$ cat src/rtl/vm_pkg.sv
// Vending machine shared types and constants.
// CHANGE_TIMEOUT_EN adds the hopper-timeout ERROR state.
package vm_pkg;

  localparam int COIN_UNIT = 50;

  typedef enum logic [2:0] {
    CHG_IDLE,
    CHG_SELECT,
    CHG_PULSE,
    CHG_WAIT_ACK,
    CHG_GAP,
    CHG_DONE
`ifdef CHANGE_TIMEOUT_EN
    ,
    CHG_ERROR
`endif
  } chg_state_t;

  typedef enum logic {
    COIN_50,
    COIN_100
  } coin_t;

  function automatic logic [1:0] coin_units(
    input coin_t c
  );
    return (c == COIN_100) ? 2'd2 : 2'd1;
  endfunction

endpackage

$ cat src/rtl/chg_timer.sv
// Loadable down-counter with zero flag.
// Shared by the pulse, gap and ack-timeout intervals.
module chg_timer #(
  parameter int W = 4
) (
  input  logic         clk,
  input  logic         reset,
  input  logic         load,
  input  logic [W-1:0] load_val,
  input  logic         dec,
  output logic         zero
);

  logic [W-1:0] cnt_q;

  // load wins over decrement; count saturates at zero
  always_ff @(posedge clk) begin
    if (reset) begin
      cnt_q <= '0;
    end else if (load) begin
      cnt_q <= load_val;
    end else if (dec && cnt_q != '0) begin
      cnt_q <= cnt_q - W'(1);
    end
  end

  assign zero = (cnt_q == '0);

endmodule

$ cat src/rtl/change_dispenser.sv
// Coin-return transmitter: pays out change one coin at a time.
// CHANGE_TIMEOUT_EN enables the sticky hopper-ack timeout.
module change_dispenser
  import vm_pkg::*;
#(
  parameter int AMT_W     = 4,
  parameter int PULSE_LEN = 2,
  parameter int GAP_LEN   = 2,
  parameter int TIMEOUT   = 16
) (
  input  logic             clk,
  input  logic             reset,
  input  logic             req_valid,
  input  logic [AMT_W-1:0] req_amount,
  output logic             req_ready,
  input  logic             hopper100_empty,
  input  logic             hopper_ack,
  output logic             out100,
  output logic             out50,
  output logic             busy,
  output logic             done,
  output logic             error
);

  localparam int PG_MAX =
    (PULSE_LEN > GAP_LEN) ? PULSE_LEN : GAP_LEN;
  localparam int TMR_MAX =
    (TIMEOUT > PG_MAX) ? TIMEOUT : PG_MAX;
  localparam int TMR_W = $clog2(TMR_MAX + 1);

  chg_state_t       state_q;
  chg_state_t       state_d;
  logic [AMT_W-1:0] rem_q;
  logic [AMT_W-1:0] rem_d;
  coin_t            coin_q;
  coin_t            coin_d;

  logic             tmr_load;
  logic [TMR_W-1:0] tmr_val;
  logic             tmr_dec;
  logic             tmr_zero;

  chg_timer #(
    .W (TMR_W)
  ) u_timer (
    .clk      (clk),
    .reset    (reset),
    .load     (tmr_load),
    .load_val (tmr_val),
    .dec      (tmr_dec),
    .zero     (tmr_zero)
  );

  // state, remaining amount and chosen coin
  always_ff @(posedge clk) begin
    if (reset) begin
      state_q <= CHG_IDLE;
      rem_q   <= '0;
      coin_q  <= COIN_50;
    end else begin
      state_q <= state_d;
      rem_q   <= rem_d;
      coin_q  <= coin_d;
    end
  end

  // next state and timer control
  always_comb begin
    state_d  = state_q;
    rem_d    = rem_q;
    coin_d   = coin_q;
    tmr_load = 1'b0;
    tmr_val  = '0;
    tmr_dec  = 1'b0;
    unique case (state_q)
      CHG_IDLE: begin
        if (req_valid) begin
          rem_d   = req_amount;
          state_d = (req_amount == '0)
                  ? CHG_DONE : CHG_SELECT;
        end
      end
      CHG_SELECT: begin
        coin_d = (rem_q >= AMT_W'(2)
                  && !hopper100_empty)
               ? COIN_100 : COIN_50;
        tmr_load = 1'b1;
        tmr_val  = TMR_W'(PULSE_LEN - 1);
        state_d  = CHG_PULSE;
      end
      CHG_PULSE: begin
        if (tmr_zero) begin
`ifdef CHANGE_TIMEOUT_EN
          tmr_load = 1'b1;
          tmr_val  = TMR_W'(TIMEOUT - 1);
`endif
          state_d = CHG_WAIT_ACK;
        end else begin
          tmr_dec = 1'b1;
        end
      end
      CHG_WAIT_ACK: begin
        if (hopper_ack) begin
          rem_d = rem_q
                - AMT_W'(coin_units(coin_q));
          tmr_load = 1'b1;
          tmr_val  = TMR_W'(GAP_LEN - 1);
          state_d  = CHG_GAP;
        end
`ifdef CHANGE_TIMEOUT_EN
        else if (tmr_zero) begin
          state_d = CHG_ERROR;
        end else begin
          tmr_dec = 1'b1;
        end
`endif
      end
      CHG_GAP: begin
        if (tmr_zero) begin
          state_d = (rem_q == '0)
                  ? CHG_DONE : CHG_SELECT;
        end else begin
          tmr_dec = 1'b1;
        end
      end
      CHG_DONE: begin
        state_d = CHG_IDLE;
      end
`ifdef CHANGE_TIMEOUT_EN
      CHG_ERROR: begin
        state_d = CHG_ERROR;
      end
`endif
      default: begin
        state_d = CHG_IDLE;
      end
    endcase
  end

  assign req_ready = (state_q == CHG_IDLE);
  assign busy      = (state_q != CHG_IDLE);
  assign done      = (state_q == CHG_DONE);
  assign out100    = (state_q == CHG_PULSE)
                  && (coin_q == COIN_100);
  assign out50     = (state_q == CHG_PULSE)
                  && (coin_q == COIN_50);

`ifdef CHANGE_TIMEOUT_EN
  assign error = (state_q == CHG_ERROR);
`else
  assign error = 1'b0;
`endif

endmodule

$ cat config.mk
export PLATFORM = ihp-sg13g2
export DESIGN_NAME = change_dispenser
export DESIGN_NICKNAME = d
export VERILOG_FILES = /design/src/rtl/vm_pkg.sv /design/src/rtl/chg_timer.sv /design/src/rtl/change_dispenser.sv
export SDC_FILE = /design/constraint.sdc
export NUM_CORES = 1
export LEC_CHECK = 0
export ABC_AREA = 1
export BUFFER_PORTS_ARGS = -buffer_cell sg13g2_buf_2
export CAP_MARGIN = 25
export CORE_AREA = 17 17 80 83
export DETAILED_ROUTE_END_ITERATION = 6
export DIE_AREA = 0 0 97 100
export GPL_ROUTABILITY_DRIVEN = 0
export GPL_TIMING_DRIVEN = 1
export PLACE_DENSITY = 0.64
export SETUP_SLACK_MARGIN = 0.05
export SLEW_MARGIN = 40
export SYNTH_ARGS = -nofsm -noshare
export SYNTH_HDL_FRONTEND = slang
export SYNTH_SLANG_ARGS = --single-unit
export TNS_END_PERCENT = 50
$ cat constraint.sdc
create_clock -name clk -period 1.05 [get_ports clk]
set_input_delay 0.315 -clock clk [delete_from_list [all_inputs] [get_ports clk]]
set_output_delay 0.315 -clock clk [all_outputs]
set_load 0.01 [all_outputs]
==> Word level (Yosys, flattened, before mapping) <==
Index checks and enable logic that the tools add are counted.
{ "classes": {"addsub": 2, "mul": 0, "n_div": 0, "order_cmp": 1, "n_eq_ne": 9, "shifts": 0, "n_mux": 20, "bitwise_logic": 1, "reduce_logical": 16} }
{ "op_table": {"columns": ["operator", "count"], "rows": [
  ["two-way mux 3 bit", 6],
  ["case mux 3 bit (5 select lines)", 1],
  ["two-way mux 5 bit", 2],
  ["zero test 4 bit", 2],
  ["two-way mux 4 bit", 2],
  ["!= test 2 bit (second input constant)", 4],
  ["case mux 4 bit (2 select lines)", 1],
  ["== test 3 x 2 -> 1 bit (second input constant)", 2],
  ["== test 3 bit (second input constant)", 2],
  ["zero test 5 bit", 1],
  ["two-way mux 1 bit", 5],
  ["nonzero test 5 bit", 1],
  ["subtractor 5 x 1 -> 5 bit (second input constant)", 1],
  [">= comparator 4 x 2 -> 1 bit (second input constant)", 1],
  ["logical AND 1 bit", 4],
  ["case mux 1 bit (2 select lines)", 2],
  ["AND reduction 4 bit", 1],
  ["nonzero test 2 bit", 2],
  ["subtractor 4 x 2 -> 4 bit", 1],
  ["== test 3 x 1 -> 1 bit (second input constant)", 1],
  ["zero test 3 bit", 1],
  ["AND reduction 3 bit", 1],
  ["nonzero test 3 bit", 1],
  ["two-way mux 2 bit", 1],
  ["3 further kinds", 3]
]} }
{ "totals": {"ff_bits": 13, "latch_bits": 0, "mem_bits_rw": 0, "rom_bits": 0, "inputBits": 9, "out_inout_bits": 6, "elab_cells": 53, "n_memories": 0} }

==> Logic depth before layout (Yosys ltp) <==
Gate-level depths: netlist (run 1).
{ "depth": {"word_depth": 6, "depth_mapped": 9, "depth_no_buf": 9} }

==> Cells and area by module <==
A second synthesis (run 1) with hierarchy kept.
{ "hier_totals": {"cells_unflattened": 141, "area_unflattened_um2": 1736.4} }
{ "modules_own_cells": {"columns": ["module", "instances", "cells_per_inst", "area_each_um2", "seq_area_each_um2"], "rows": [
  ["change_dispenser", 1, 90, 1103.2, 391.9],
  ["chg_timer", 1, 51, 633.2, 244.9]
]} }

==> Worst setup path after synthesis (run 1) <==
Ideal clock, no wire load.
{ "synth_path": {"path_type": "register to register", "from": "reg state_q[2]", "to": "reg rem_q[2]", "setup_ps": 123, "arrival_ps": 768, "t_required_ps": 927, "path_slack_ps": 159, "stages_incl_launch_ff": 8, "path_buffers": 0, "synth_period_minus_slack_ps": 891, "cell_sequence": "dfrbpq_1 nor2_2 nand2_1 inv_2 nor2_2 nor2_2 nand3_1 a21oi_1"} }
{ "synth_between": {"elab_chain_cells": 3, "word_cells_on_any_way": 7, "cone_classes": "eq/ne: 3; mux: 1; reduce/logical: 3"} }
{ "synth_lines": {"columns": ["element", "line_no", "source"], "rows": [
  ["start, declared", "change_dispenser.sv:31", "chg_state_t state_q;"],
  ["start signal, assigned", "change_dispenser.sv:61", "state_q <= state_d;"],
  ["zero test 3 bit *", null, null],
  ["net req_ready", "change_dispenser.sv:15", "output logic req_ready,"],
  ["!= test 2 bit (no source line) / nonzero test 2 bit (equally long branches)", null, null],
  ["AND reduction 3 bit (no source line)", null, null],
  ["end signal, assigned", "change_dispenser.sv:62", "rem_q <= rem_d;"],
  ["end, declared", "change_dispenser.sv:33", "logic [AMT_W-1:0] rem_q;"]
]} }
The timed path passes the listed nets; every way through them passes the cells marked *.
A chain may end at the register's enable or synchronous reset.

==> Final worst setup path (run 1) <==
{ "layout_path": {"from": "reg state_q[2]", "to": "out out100"} }
{ "layout_between": {"elab_chain_cells": 2} }
{ "layout_lines": {"columns": ["element", "line_no", "source"], "rows": [
  ["== test 3 x 2 -> 1 bit", "change_dispenser.sv:143", "assign out100 = (state_q == CHG_PULSE)"],
  ["logical AND 1 bit", "change_dispenser.sv:144", "&& (coin_q == COIN_100);"],
  ["end, declared", "change_dispenser.sv:18", "output logic out100,"]
]} }
No other way between the ends.

==> flow_metrics.env, run 1 <==
export IMPL_status="finished clean"
export IMPL_p_per_area_nw_per_um2=1060
export IMPL_die_h_um=100
export IMPL_max_cap_viol_count=0
export IMPL_root_buffer="buf_2"
export IMPL_drtPass1Iterations=4
export IMPL_area_growth_pct=23.4
export IMPL_ys_seq_area_share_pct=39.3
export IMPL_metal4RoutedLength_um=66
export IMPL_clock_sinks=13
export IMPL_ant_nets=0
export IMPL_synth_area_um2=1620
export IMPL_dieArea_um2=9700
export IMPL_clock_fmax_mhz=958
export IMPL_drv_fanout=0
export IMPL_cpMaxStageDelayCell="dfrbpq_2"
export IMPL_crit_fanout=3
export IMPL_tightest_slew_ns=0.194
export IMPL_antenna_found_initial=0
export IMPL_core_um2=3770
export IMPL_diodes=0
export IMPL_fin_crit_sh_pct=99.4
export IMPL_fin_nets=184
export IMPL_setup_tns_ns=0
export IMPL_crit_arrival_ns=0.73
export IMPL_end_kind="output port"
export IMPL_leakage_uw=0.115
export IMPL_seqCellArea_um2=644
export IMPL_cp_required_ns=0.73
export IMPL_hold_path_class="in -> reg"
export IMPL_path_common_cell="nor2_2"
export IMPL_route_metal3_wl_um=1360
export IMPL_synth_seq_cells=13
export IMPL_totalPowerFinal_uw=2120
export IMPL_grt_pass1_vias=938
export IMPL_wl_um=3010
export IMPL_clock_latency_ns=0.17
export IMPL_path_cells="nor2_2 -> nand2_2 -> nor2_2 -> buf_2"
export IMPL_h_tree_depth=1
export IMPL_drive_gt1_share_pct=24.7
export IMPL_avgSynthCellArea_um2=12.3
export IMPL_rsz0062_at_grt="true"
export IMPL_slew_viol_final=0
export IMPL_clkTransAtPathRegs_ns=0.08
export IMPL_place_area_um2=1820
export IMPL_finalSetupViolCount=0
export IMPL_grtUsageTotal_pct=4.64
export IMPL_drc=0
export IMPL_ios=15
export IMPL_grt_max_degree=8
export IMPL_critical_path_class="reg -> out"
export IMPL_yosys_warnings=1
export IMPL_fillers=246
export IMPL_post_route_min_period_ns=1.04
export IMPL_numCtsBuffers=3
export IMPL_cp_slowest_stage_delay_ns=0.22
export IMPL_slew_headroom_pct=92.2
export IMPL_drtIter0Drc=74
export IMPL_syn_inst=132
export IMPL_port_buffers=13
export IMPL_post_route_util_pct=53.0
export IMPL_wl_metal2_um=1590
export IMPL_mostFrequentLayoutCells="nand2_1, inv_1, buf_2"
export IMPL_num_tap_cells=0
export IMPL_start_util_pct=42.9
export IMPL_start_kind="register"
export IMPL_vias_per_cell=5.21
export IMPL_peakVddDrop_uv=12500
export IMPL_final_area_um2=2000
export IMPL_tritoncts="built"
export IMPL_dp_final_hpwl_um=2350
export IMPL_cts_hold_buf=0
export IMPL_mostFrequentLayoutCell="nand2_1"
export IMPL_wl_per_cell_um=17.3
export IMPL_num_rows=16
export IMPL_yosys_cell_types_count=22
export IMPL_dieWidth_um=97
export IMPL_multi_input_area_um2=836
export IMPL_grt_overflow=0
export IMPL_finalHoldViolCount=0
export IMPL_cts_buffer_depth=2
export IMPL_skew_ns=0.00173
export IMPL_grt_pass1_wl_um=5000
export IMPL_num_vias=907
-- metrics by stage --
step,cells,hold WS [ns],setup WS (ns)
global route,174,0.260,-0.0570
floorplan,144,0.258,0.159
finish,174,0.273,0.00636
detailed placement,160,0.277,0.00516
CTS,171,0.267,0.0206
global placement,160,0.279,0.0365
-- power by group --
group | internal (uW) | switching (uW)
Combinational | 389 | 577
Clock | 60.6 | 107
Sequential | 893 | 93.7
Total | 1340 | 778
-- timing repair --
action	in CTS	in global routing
endpoints found under the setup margin	11	15
pin swaps	2	5
gates resized for setup	9	7
setup buffers	7	3
-- layout make-up --
class	count	share of cell area, %
Timing Repair Buffer	29	13.0
Inverter	21	6.26
Sequential cell	13	32.2
Tie cell	14	5.08
Clock inverter	1	0.272
Clock buffer	3	1.36
Multi-Input combinational cell	93	41.8
-- worst max-delay path: cells and delay by family, from the launching register on --
kind,cells,cell delay (ns)
DFF,1,0.22
buffers and inverters,1,0.08
and+or+nand+nor,3,0.25
-- Yosys cell counts --
master	count	share of area, %
nor2b_1	3	1.7
nand3b_1	2	1.6
tiehi	1	0.45
tielo	1	0.45
nor2_2	4	2.7
buf_8	1	1.5
nor3_1	6	3.4
a21oi_1	14	7.8
dfrbpq_1	13	39
nand2_1	26	12
nand2b_1	1	0.56
inv_4	1	0.67
nand3_1	12	6.7
inv_1	17	5.7
buf_1	1	0.45
nor2_1	14	6.3
nand2_2	3	2.0
buf_4	1	0.90
nand4_1	1	0.67
o21ai_1	6	3.4
xnor2_1	1	0.90
inv_2	3	1.3
-- path summary, 6_finish.rpt --
kind | startpoint | end | slack (ns) | cells after the start
worst max-delay path | state_q[2] | out100 | 0.006 | 4
worst min-delay path | reset | u_timer.cnt_q[0] | 0.27 | 2
worst max register to register | state_q[2] | state_q[1] | 0.04 | 9
worst min register to register | u_timer.cnt_q[4] | u_timer.cnt_q[4] | 0.30 | 2
-- layer usage --
layer   part of all wire (%)  track usage (%)  vias to the layer above
Metal1                     -                -                      499
Metal2                    53             11.7                      394
Metal4                   2.2                0                        0
Metal5                     0                0                        -
Metal3                    45             7.44                       14
-- state kept, by name, summed over array words and instances, names as in the netlist --
name,count
u_timer.cnt_q,5
rem_q,4
state_q,3
coin_q,1
-- logic make-up (layout without fill, tap and decap cells) --
logic type             count (synthesis)  after routing  synth area share [%]
other                                  2             14                 0.896
AND/OR/NAND/NOR                       72             72                  37.2
flip-flops                            13             13                  39.3
AO/OA/AOI/OAI                         20             20                  11.2
buffers and inverters                 24             54                  10.5
XOR/XNOR                               1              1                 0.896
(Power assumes the default switching activity.)
==> run 2, diff against run 1 <==
- PLACE_DENSITY: 0.64 -> default
- PLACE_DENSITY_LB_ADDON: default -> 0.1
- SETUP_SLACK_MARGIN: 0.05 -> default
==> flow_metrics.env, run 2 (same netlist as run 1, synthesis figures left out) <==
export IMPL_status="finished clean"
export IMPL_wl_metal2_um=1570
export IMPL_crit_reg2reg_launch="state_q[0]"
export IMPL_hold_path_class="in -> reg"
export IMPL_grtUsageTotal_pct=4.78
export IMPL_finalSetupViolCount=0
export IMPL_crit_arrival_ns=0.71
export IMPL_post_route_min_period_ns=1.03
export IMPL_cpMaxStageDelayCell="dfrbpq_2"
export IMPL_grt_pass1_vias=934
export IMPL_drc=0
export IMPL_vias_per_cell=5.08
export IMPL_seqCellArea_um2=642
export IMPL_h_tree_depth=1
export IMPL_post_route_util_pct=52.9
export IMPL_largestRegisters="u_timer.cnt_q (5), rem_q (4), state_q (3)"
export IMPL_final_area_um2=2000
export IMPL_drtIter0Drc=71
export IMPL_mostFrequentLayoutCells="nand2_1, buf_2, inv_1, nor2_1, tiehi"
export IMPL_cts_buffer_depth=2
export IMPL_drv_fanout=0
export IMPL_wl_um=2960
export IMPL_ant_nets=0
export IMPL_place_area_um2=1820
export IMPL_slew_viol_final=0
export IMPL_cts_hold_buf=0
export IMPL_fin_crit_sh_pct=97.9
export IMPL_crit_family="flip-flops"
export IMPL_crit_buf_inv=1
export IMPL_slew_headroom_pct=92.1
export IMPL_finalHoldViolCount=0
export IMPL_area_growth_pct=23.3
export IMPL_layout_setup_ws_ns=0.0224
export IMPL_r2r_cells=8
export IMPL_cp_required_ns=0.73
export IMPL_ios=15
export IMPL_rsz0062_at_grt="true"
export IMPL_dieWidth_um=97
export IMPL_crit_fanout=4
export IMPL_fillers=249
export IMPL_start_kind="register"
export IMPL_dp_cells=160
export IMPL_root_buffer="buf_2"
export IMPL_path_cells="nor2_2 -> nand2_2 -> nor2_1 -> buf_2"
export IMPL_skew_ns=0.00991
export IMPL_antenna_found_initial=0
export IMPL_critical_path_class="reg -> out"
export IMPL_cp_slowest_stage_delay_ns=0.23
export IMPL_clkTransAtPathRegs_ns=0.08
export IMPL_numCtsBuffers=3
export IMPL_drive_gt1_share_pct=25.7
export IMPL_peakVddDrop_uv=13300
export IMPL_dieArea_um2=9700
export IMPL_top_register="u_timer.cnt_q"
export IMPL_dp_final_hpwl_um=2380
export IMPL_min_to="u_timer.cnt_q[0]"
export IMPL_clock_sinks=13
export IMPL_metal4RoutedLength_um=58
export IMPL_grt_max_degree=8
export IMPL_core_um2=3770
export IMPL_num_rows=16
export IMPL_preCtsSetupSlack_ns=0.0130
export IMPL_drtPass1Iterations=4
export IMPL_clock_latency_ns=0.17
export IMPL_diodes=0
export IMPL_route_metal3_wl_um=1330
export IMPL_tightest_slew_ns=0.197
export IMPL_grt_overflow=0
export IMPL_wl_per_cell_um=16.9
export IMPL_num_tap_cells=0
export IMPL_grt_pass1_wl_um=5100
export IMPL_num_vias=889
export IMPL_holdPathStages=2
export IMPL_leakage_uw=0.115
export IMPL_port_buffers=13
export IMPL_fin_nets=185
export IMPL_start_util_pct=42.9
export IMPL_r2r_end="rem_q[2]"
export IMPL_die_h_um=100
export IMPL_multi_input_area_um2=838
export IMPL_hold_path_startpoint="reset"
export IMPL_clock_fmax_mhz=973
export IMPL_max_cap_viol_count=0
export IMPL_p_per_area_nw_per_um2=1060
export IMPL_finalNonFillerCells=175
export IMPL_tritoncts="built"
export IMPL_end_kind="output port"
export IMPL_r2r_slack_ns=0.03
export IMPL_largest_register_ffs=5
-- run 2: cell count changes in the layout (fill, tap and decap cells not counted), sizes merged --
cell	before	now
buf	32	33
-- run 2: cell type report --
| cell class | instances | share of cell area (%) |
|---|---|---|
| sequential | 13 | 32.2 |
| clock inverter | 1 | 0.272 |
| clock buffer | 3 | 1.36 |
| timing repair buffer | 30 | 12.9 |
| inverter | 21 | 6.27 |
| multi-input combinational | 93 | 42.0 |
| tie | 14 | 5.09 |
-- run 2: power breakdown --
group,internal [uW],switching [uW]
sequential,891,96.2
combinational,388,575
clock,60.5,103
total,1340,774
-- run 2: how the worst max path moves through the flow --
stage / slack, ns / cells after the start / to / startpoint
3_3_place_gp: 0.007 / 7 / rem_q[2] / state_q[2]
6_report: 0.02 / 4 / out50 / state_q[2]
5_1_grt: -0.07 / 4 / out100 / state_q[2]
2_1_floorplan: 0.16 / 7 / rem_q[2] / state_q[2]
4_1_cts: -0.001 / 4 / out50 / state_q[2]
3_5_place_dp: 0.01 / 7 / rem_q[2] / state_q[2]
-- run 2: per-layer routing --
layer	up-vias	share of wire (%)	GRT usage [%]
Metal1	498	-	-
Metal4	0	2.0	0
Metal5	-	0	0
Metal3	14	45	7.86
Metal2	377	53	11.8
-- run 2: repair_timing --
action | in CTS | in global routing
pin swaps | 2 | 7
endpoints found under the setup margin | 8 | 12
setup buffers | 5 | 6
resized for setup | 8 | 9
-- run 2: stage by stage --
stage          total power (uW)  hold WS, ns   TNS (ns)
2_1_floorplan              1630        0.258          0
3_3_place_gp               1830        0.284          0
3_5_place_dp               1840        0.292          0
4_1_cts                    2060        0.274  -0.000969
5_1_grt                    2290        0.264     -0.313
6_report                   2110        0.278          0
==> run 3, diff against run 2 <==
--- a/config.mk
+++ b/config.mk
@@ -9,7 +9,7 @@
 export BUFFER_PORTS_ARGS = -buffer_cell sg13g2_buf_2
 export CAP_MARGIN = 25
-export CORE_AREA = 17 17 80 83
+export CORE_MARGIN = 17
+export CORE_UTILIZATION = 30
 export DETAILED_ROUTE_END_ITERATION = 6
-export DIE_AREA = 0 0 97 100
 export GPL_ROUTABILITY_DRIVEN = 0
 export GPL_TIMING_DRIVEN = 1
==> constraint.sdc (replaced) <==
create_clock -name clk -period 1.05 [get_ports clk]
set_input_delay 0.315 -clock clk [delete_from_list [all_inputs] [get_ports clk]]
set_output_delay 0.315 -clock clk [all_outputs]
set_load 0.1 [all_outputs]
==> flow_metrics.env, run 3 (same netlist as run 1, synthesis figures left out) <==
export IMPL_mostFrequentLayoutCells="nand2_1, inv_1, a21oi_1, tiehi, nand3_1"
export IMPL_post_route_util_pct=44.3
export IMPL_crit_fanout=5
export IMPL_dieWidth_um=107
export IMPL_skew_ns=0.00492
export IMPL_peakVddDrop_uv=14700
export IMPL_tightest_slew_ns=0.200
export IMPL_wl_metal2_um=1630
export IMPL_internal_power_uw=1630
export IMPL_path_cells="nor2_2 -> nand2_2 -> buf_4 -> nor2_2 -> buf_16"
export IMPL_top_register="u_timer.cnt_q"
export IMPL_slew_viol_final=0
export IMPL_start_kind="register"
export IMPL_num_rows=18
export IMPL_metal4RoutedLength_um=52
export IMPL_vias_per_cell=5.06
export IMPL_cp_slowest_stage_delay_ns=0.19
export IMPL_largestRegisters="u_timer.cnt_q (5), rem_q (4), state_q (3)"
export IMPL_grt_pass1_vias=918
export IMPL_layout_setup_ws_ns=-0.0846
export IMPL_route_metal3_wl_um=1310
export IMPL_p_per_area_nw_per_um2=1230
export IMPL_wl_um=2990
export IMPL_dp_final_hpwl_um=2330
export IMPL_diodes=0
export IMPL_finalSetupViolCount=8
export IMPL_drive_gt1_share_pct=28.6
export IMPL_num_tap_cells=0
export IMPL_swShare_pct=39.6
export IMPL_drtIter0Drc=61
export IMPL_cpMaxStageDelayCell="dfrbpq_2"
export IMPL_post_route_min_period_ns=1.13
export IMPL_clock_power_share_pct=8.2
export IMPL_cts_hold_buf=0
export IMPL_start_util_pct=32.6
export IMPL_root_buffer="buf_4"
export IMPL_power_frac_seq_pct=36.4
export IMPL_fin_nets=185
export IMPL_status="finished with violations"
export IMPL_grt_pass1_wl_um=5050
export IMPL_hold_path_class="in -> reg"
export IMPL_end_kind="output port"
export IMPL_cp_required_ns=0.73
export IMPL_antenna_found_initial=0
export IMPL_largest_register_ffs=5
export IMPL_finalHoldViolCount=0
export IMPL_core_um2=4960
export IMPL_fillers=337
export IMPL_max_cap_viol_count=0
export IMPL_grt_max_degree=9
export IMPL_path_common_cell="nor2_2"
export IMPL_wl_per_cell_um=17.1
export IMPL_clock_fmax_mhz=881
export IMPL_grt_overflow=0
export IMPL_drtPass1Iterations=4
export IMPL_ant_nets=0
export IMPL_numCtsBuffers=3
export IMPL_switching_power_uw=1070
export IMPL_cts_buffer_depth=2
export IMPL_critical_path_class="reg -> out"
export IMPL_tritoncts="built"
export IMPL_clock_sinks=13
export IMPL_num_vias=886
export IMPL_slew_headroom_pct=92.0
export IMPL_area_growth_pct=35.7
export IMPL_clock_latency_ns=0.18
export IMPL_crit_arrival_ns=0.82
export IMPL_clkTransAtPathRegs_ns=0.05
export IMPL_fin_crit_sh_pct=108
export IMPL_grtUsageTotal_pct=3.96
export IMPL_port_buffers=13
export IMPL_drc=0
export IMPL_dieArea_um2=11600
export IMPL_violations="negative setup slack"
export IMPL_ios=15
export IMPL_leakage_uw=0.182
export IMPL_die_h_um=107
export IMPL_drv_fanout=0
export IMPL_h_tree_depth=1
export IMPL_setup_tns_ns=-0.319
export IMPL_rsz0062_at_grt="true"
export IMPL_combPwrFrac_pct=55.4
export IMPL_mostFrequentLayoutCell="nand2_1"
[run 3: changes by cell type in the layout (fill, tap and decap cells not counted), moves of 2 or more]
cell | before | now
buf_16 | 0 | 3
buf_2 | 21 | 11
buf_4 | 1 | 5
buf_8 | 0 | 3
inv_1 | 18 | 16
nor2_1 | 13 | 9
nor2_2 | 5 | 9
[run 3: final timing paths]
path                                       start                to  slack (ns)  cells after the start
worst min-delay path                       reset          rem_q[2]        0.27                      2
worst min register to register  u_timer.cnt_q[4]  u_timer.cnt_q[4]        0.28                      2
worst max-delay path                  state_q[0]             out50       -0.08                      5
worst max register to register        state_q[0]          rem_q[0]       -0.04                     10
[run 3: power by group through the flow]
stage | logic (uW) | clock network (uW) | registers (uW)
finish | 1490 | 221 | 980
global route | 1640 | 253 | 995
CTS | 1360 | 232 | 984
detailed placement | 1190 | 0 | 998
global placement | 1180 | 0 | 994
floorplan | 925 | 0 | 974
[run 3: metal layers]
metal   vias up  GRT usage, %  share of wire [%]
Metal1      500             -                  -
Metal2      374          10.1                 54
Metal3       12          6.23                 44
Metal4        0             0                1.7
Metal5        -             0                  0
[run 3: repair_timing]
action                                  CTS  global route
gates cloned                              0             0
pin swaps                                 4             8
setup buffers                             4             5
gates resized for setup                   9            12
endpoints found under the hold margin     0             0
endpoints found under the setup margin    6            16
[run 3: area by class of cell]
type	instances	area [um^2]	area share, %
Multi-Input combinational cell	93	851	38.7
Sequential cell	13	642	29.2
Timing Repair Buffer	30	415	18.9
Inverter	21	140	6.35
Tie cell	14	102	4.62
Clock buffer	3	43.5	1.98
Clock inverter	1	5.44	0.248
[run 3: metrics by stage]
step | instances | instance area (um^2) | setup slack [ns] | total power [uW] | hold slack (ns)
2_1_floorplan | 144 | 1740 | -0.132 | 1900 | 0.258
3_3_place_gp | 162 | 1960 | 0.0156 | 2180 | 0.281
3_5_place_dp | 162 | 1960 | -0.00554 | 2190 | 0.275
4_1_cts | 170 | 2110 | -0.118 | 2570 | 0.264
5_1_grt | 175 | 2200 | -0.141 | 2890 | 0.258
6_report | 175 | 2200 | -0.0846 | 2700 | 0.268
[run 3: critical path, delay by kind of cell, from the launching register on]
kind / cells / cell delay [ns]
buffers and inverters: 2 / 0.20
flip-flops: 1 / 0.19
AND/OR/NAND/NOR: 3 / 0.24
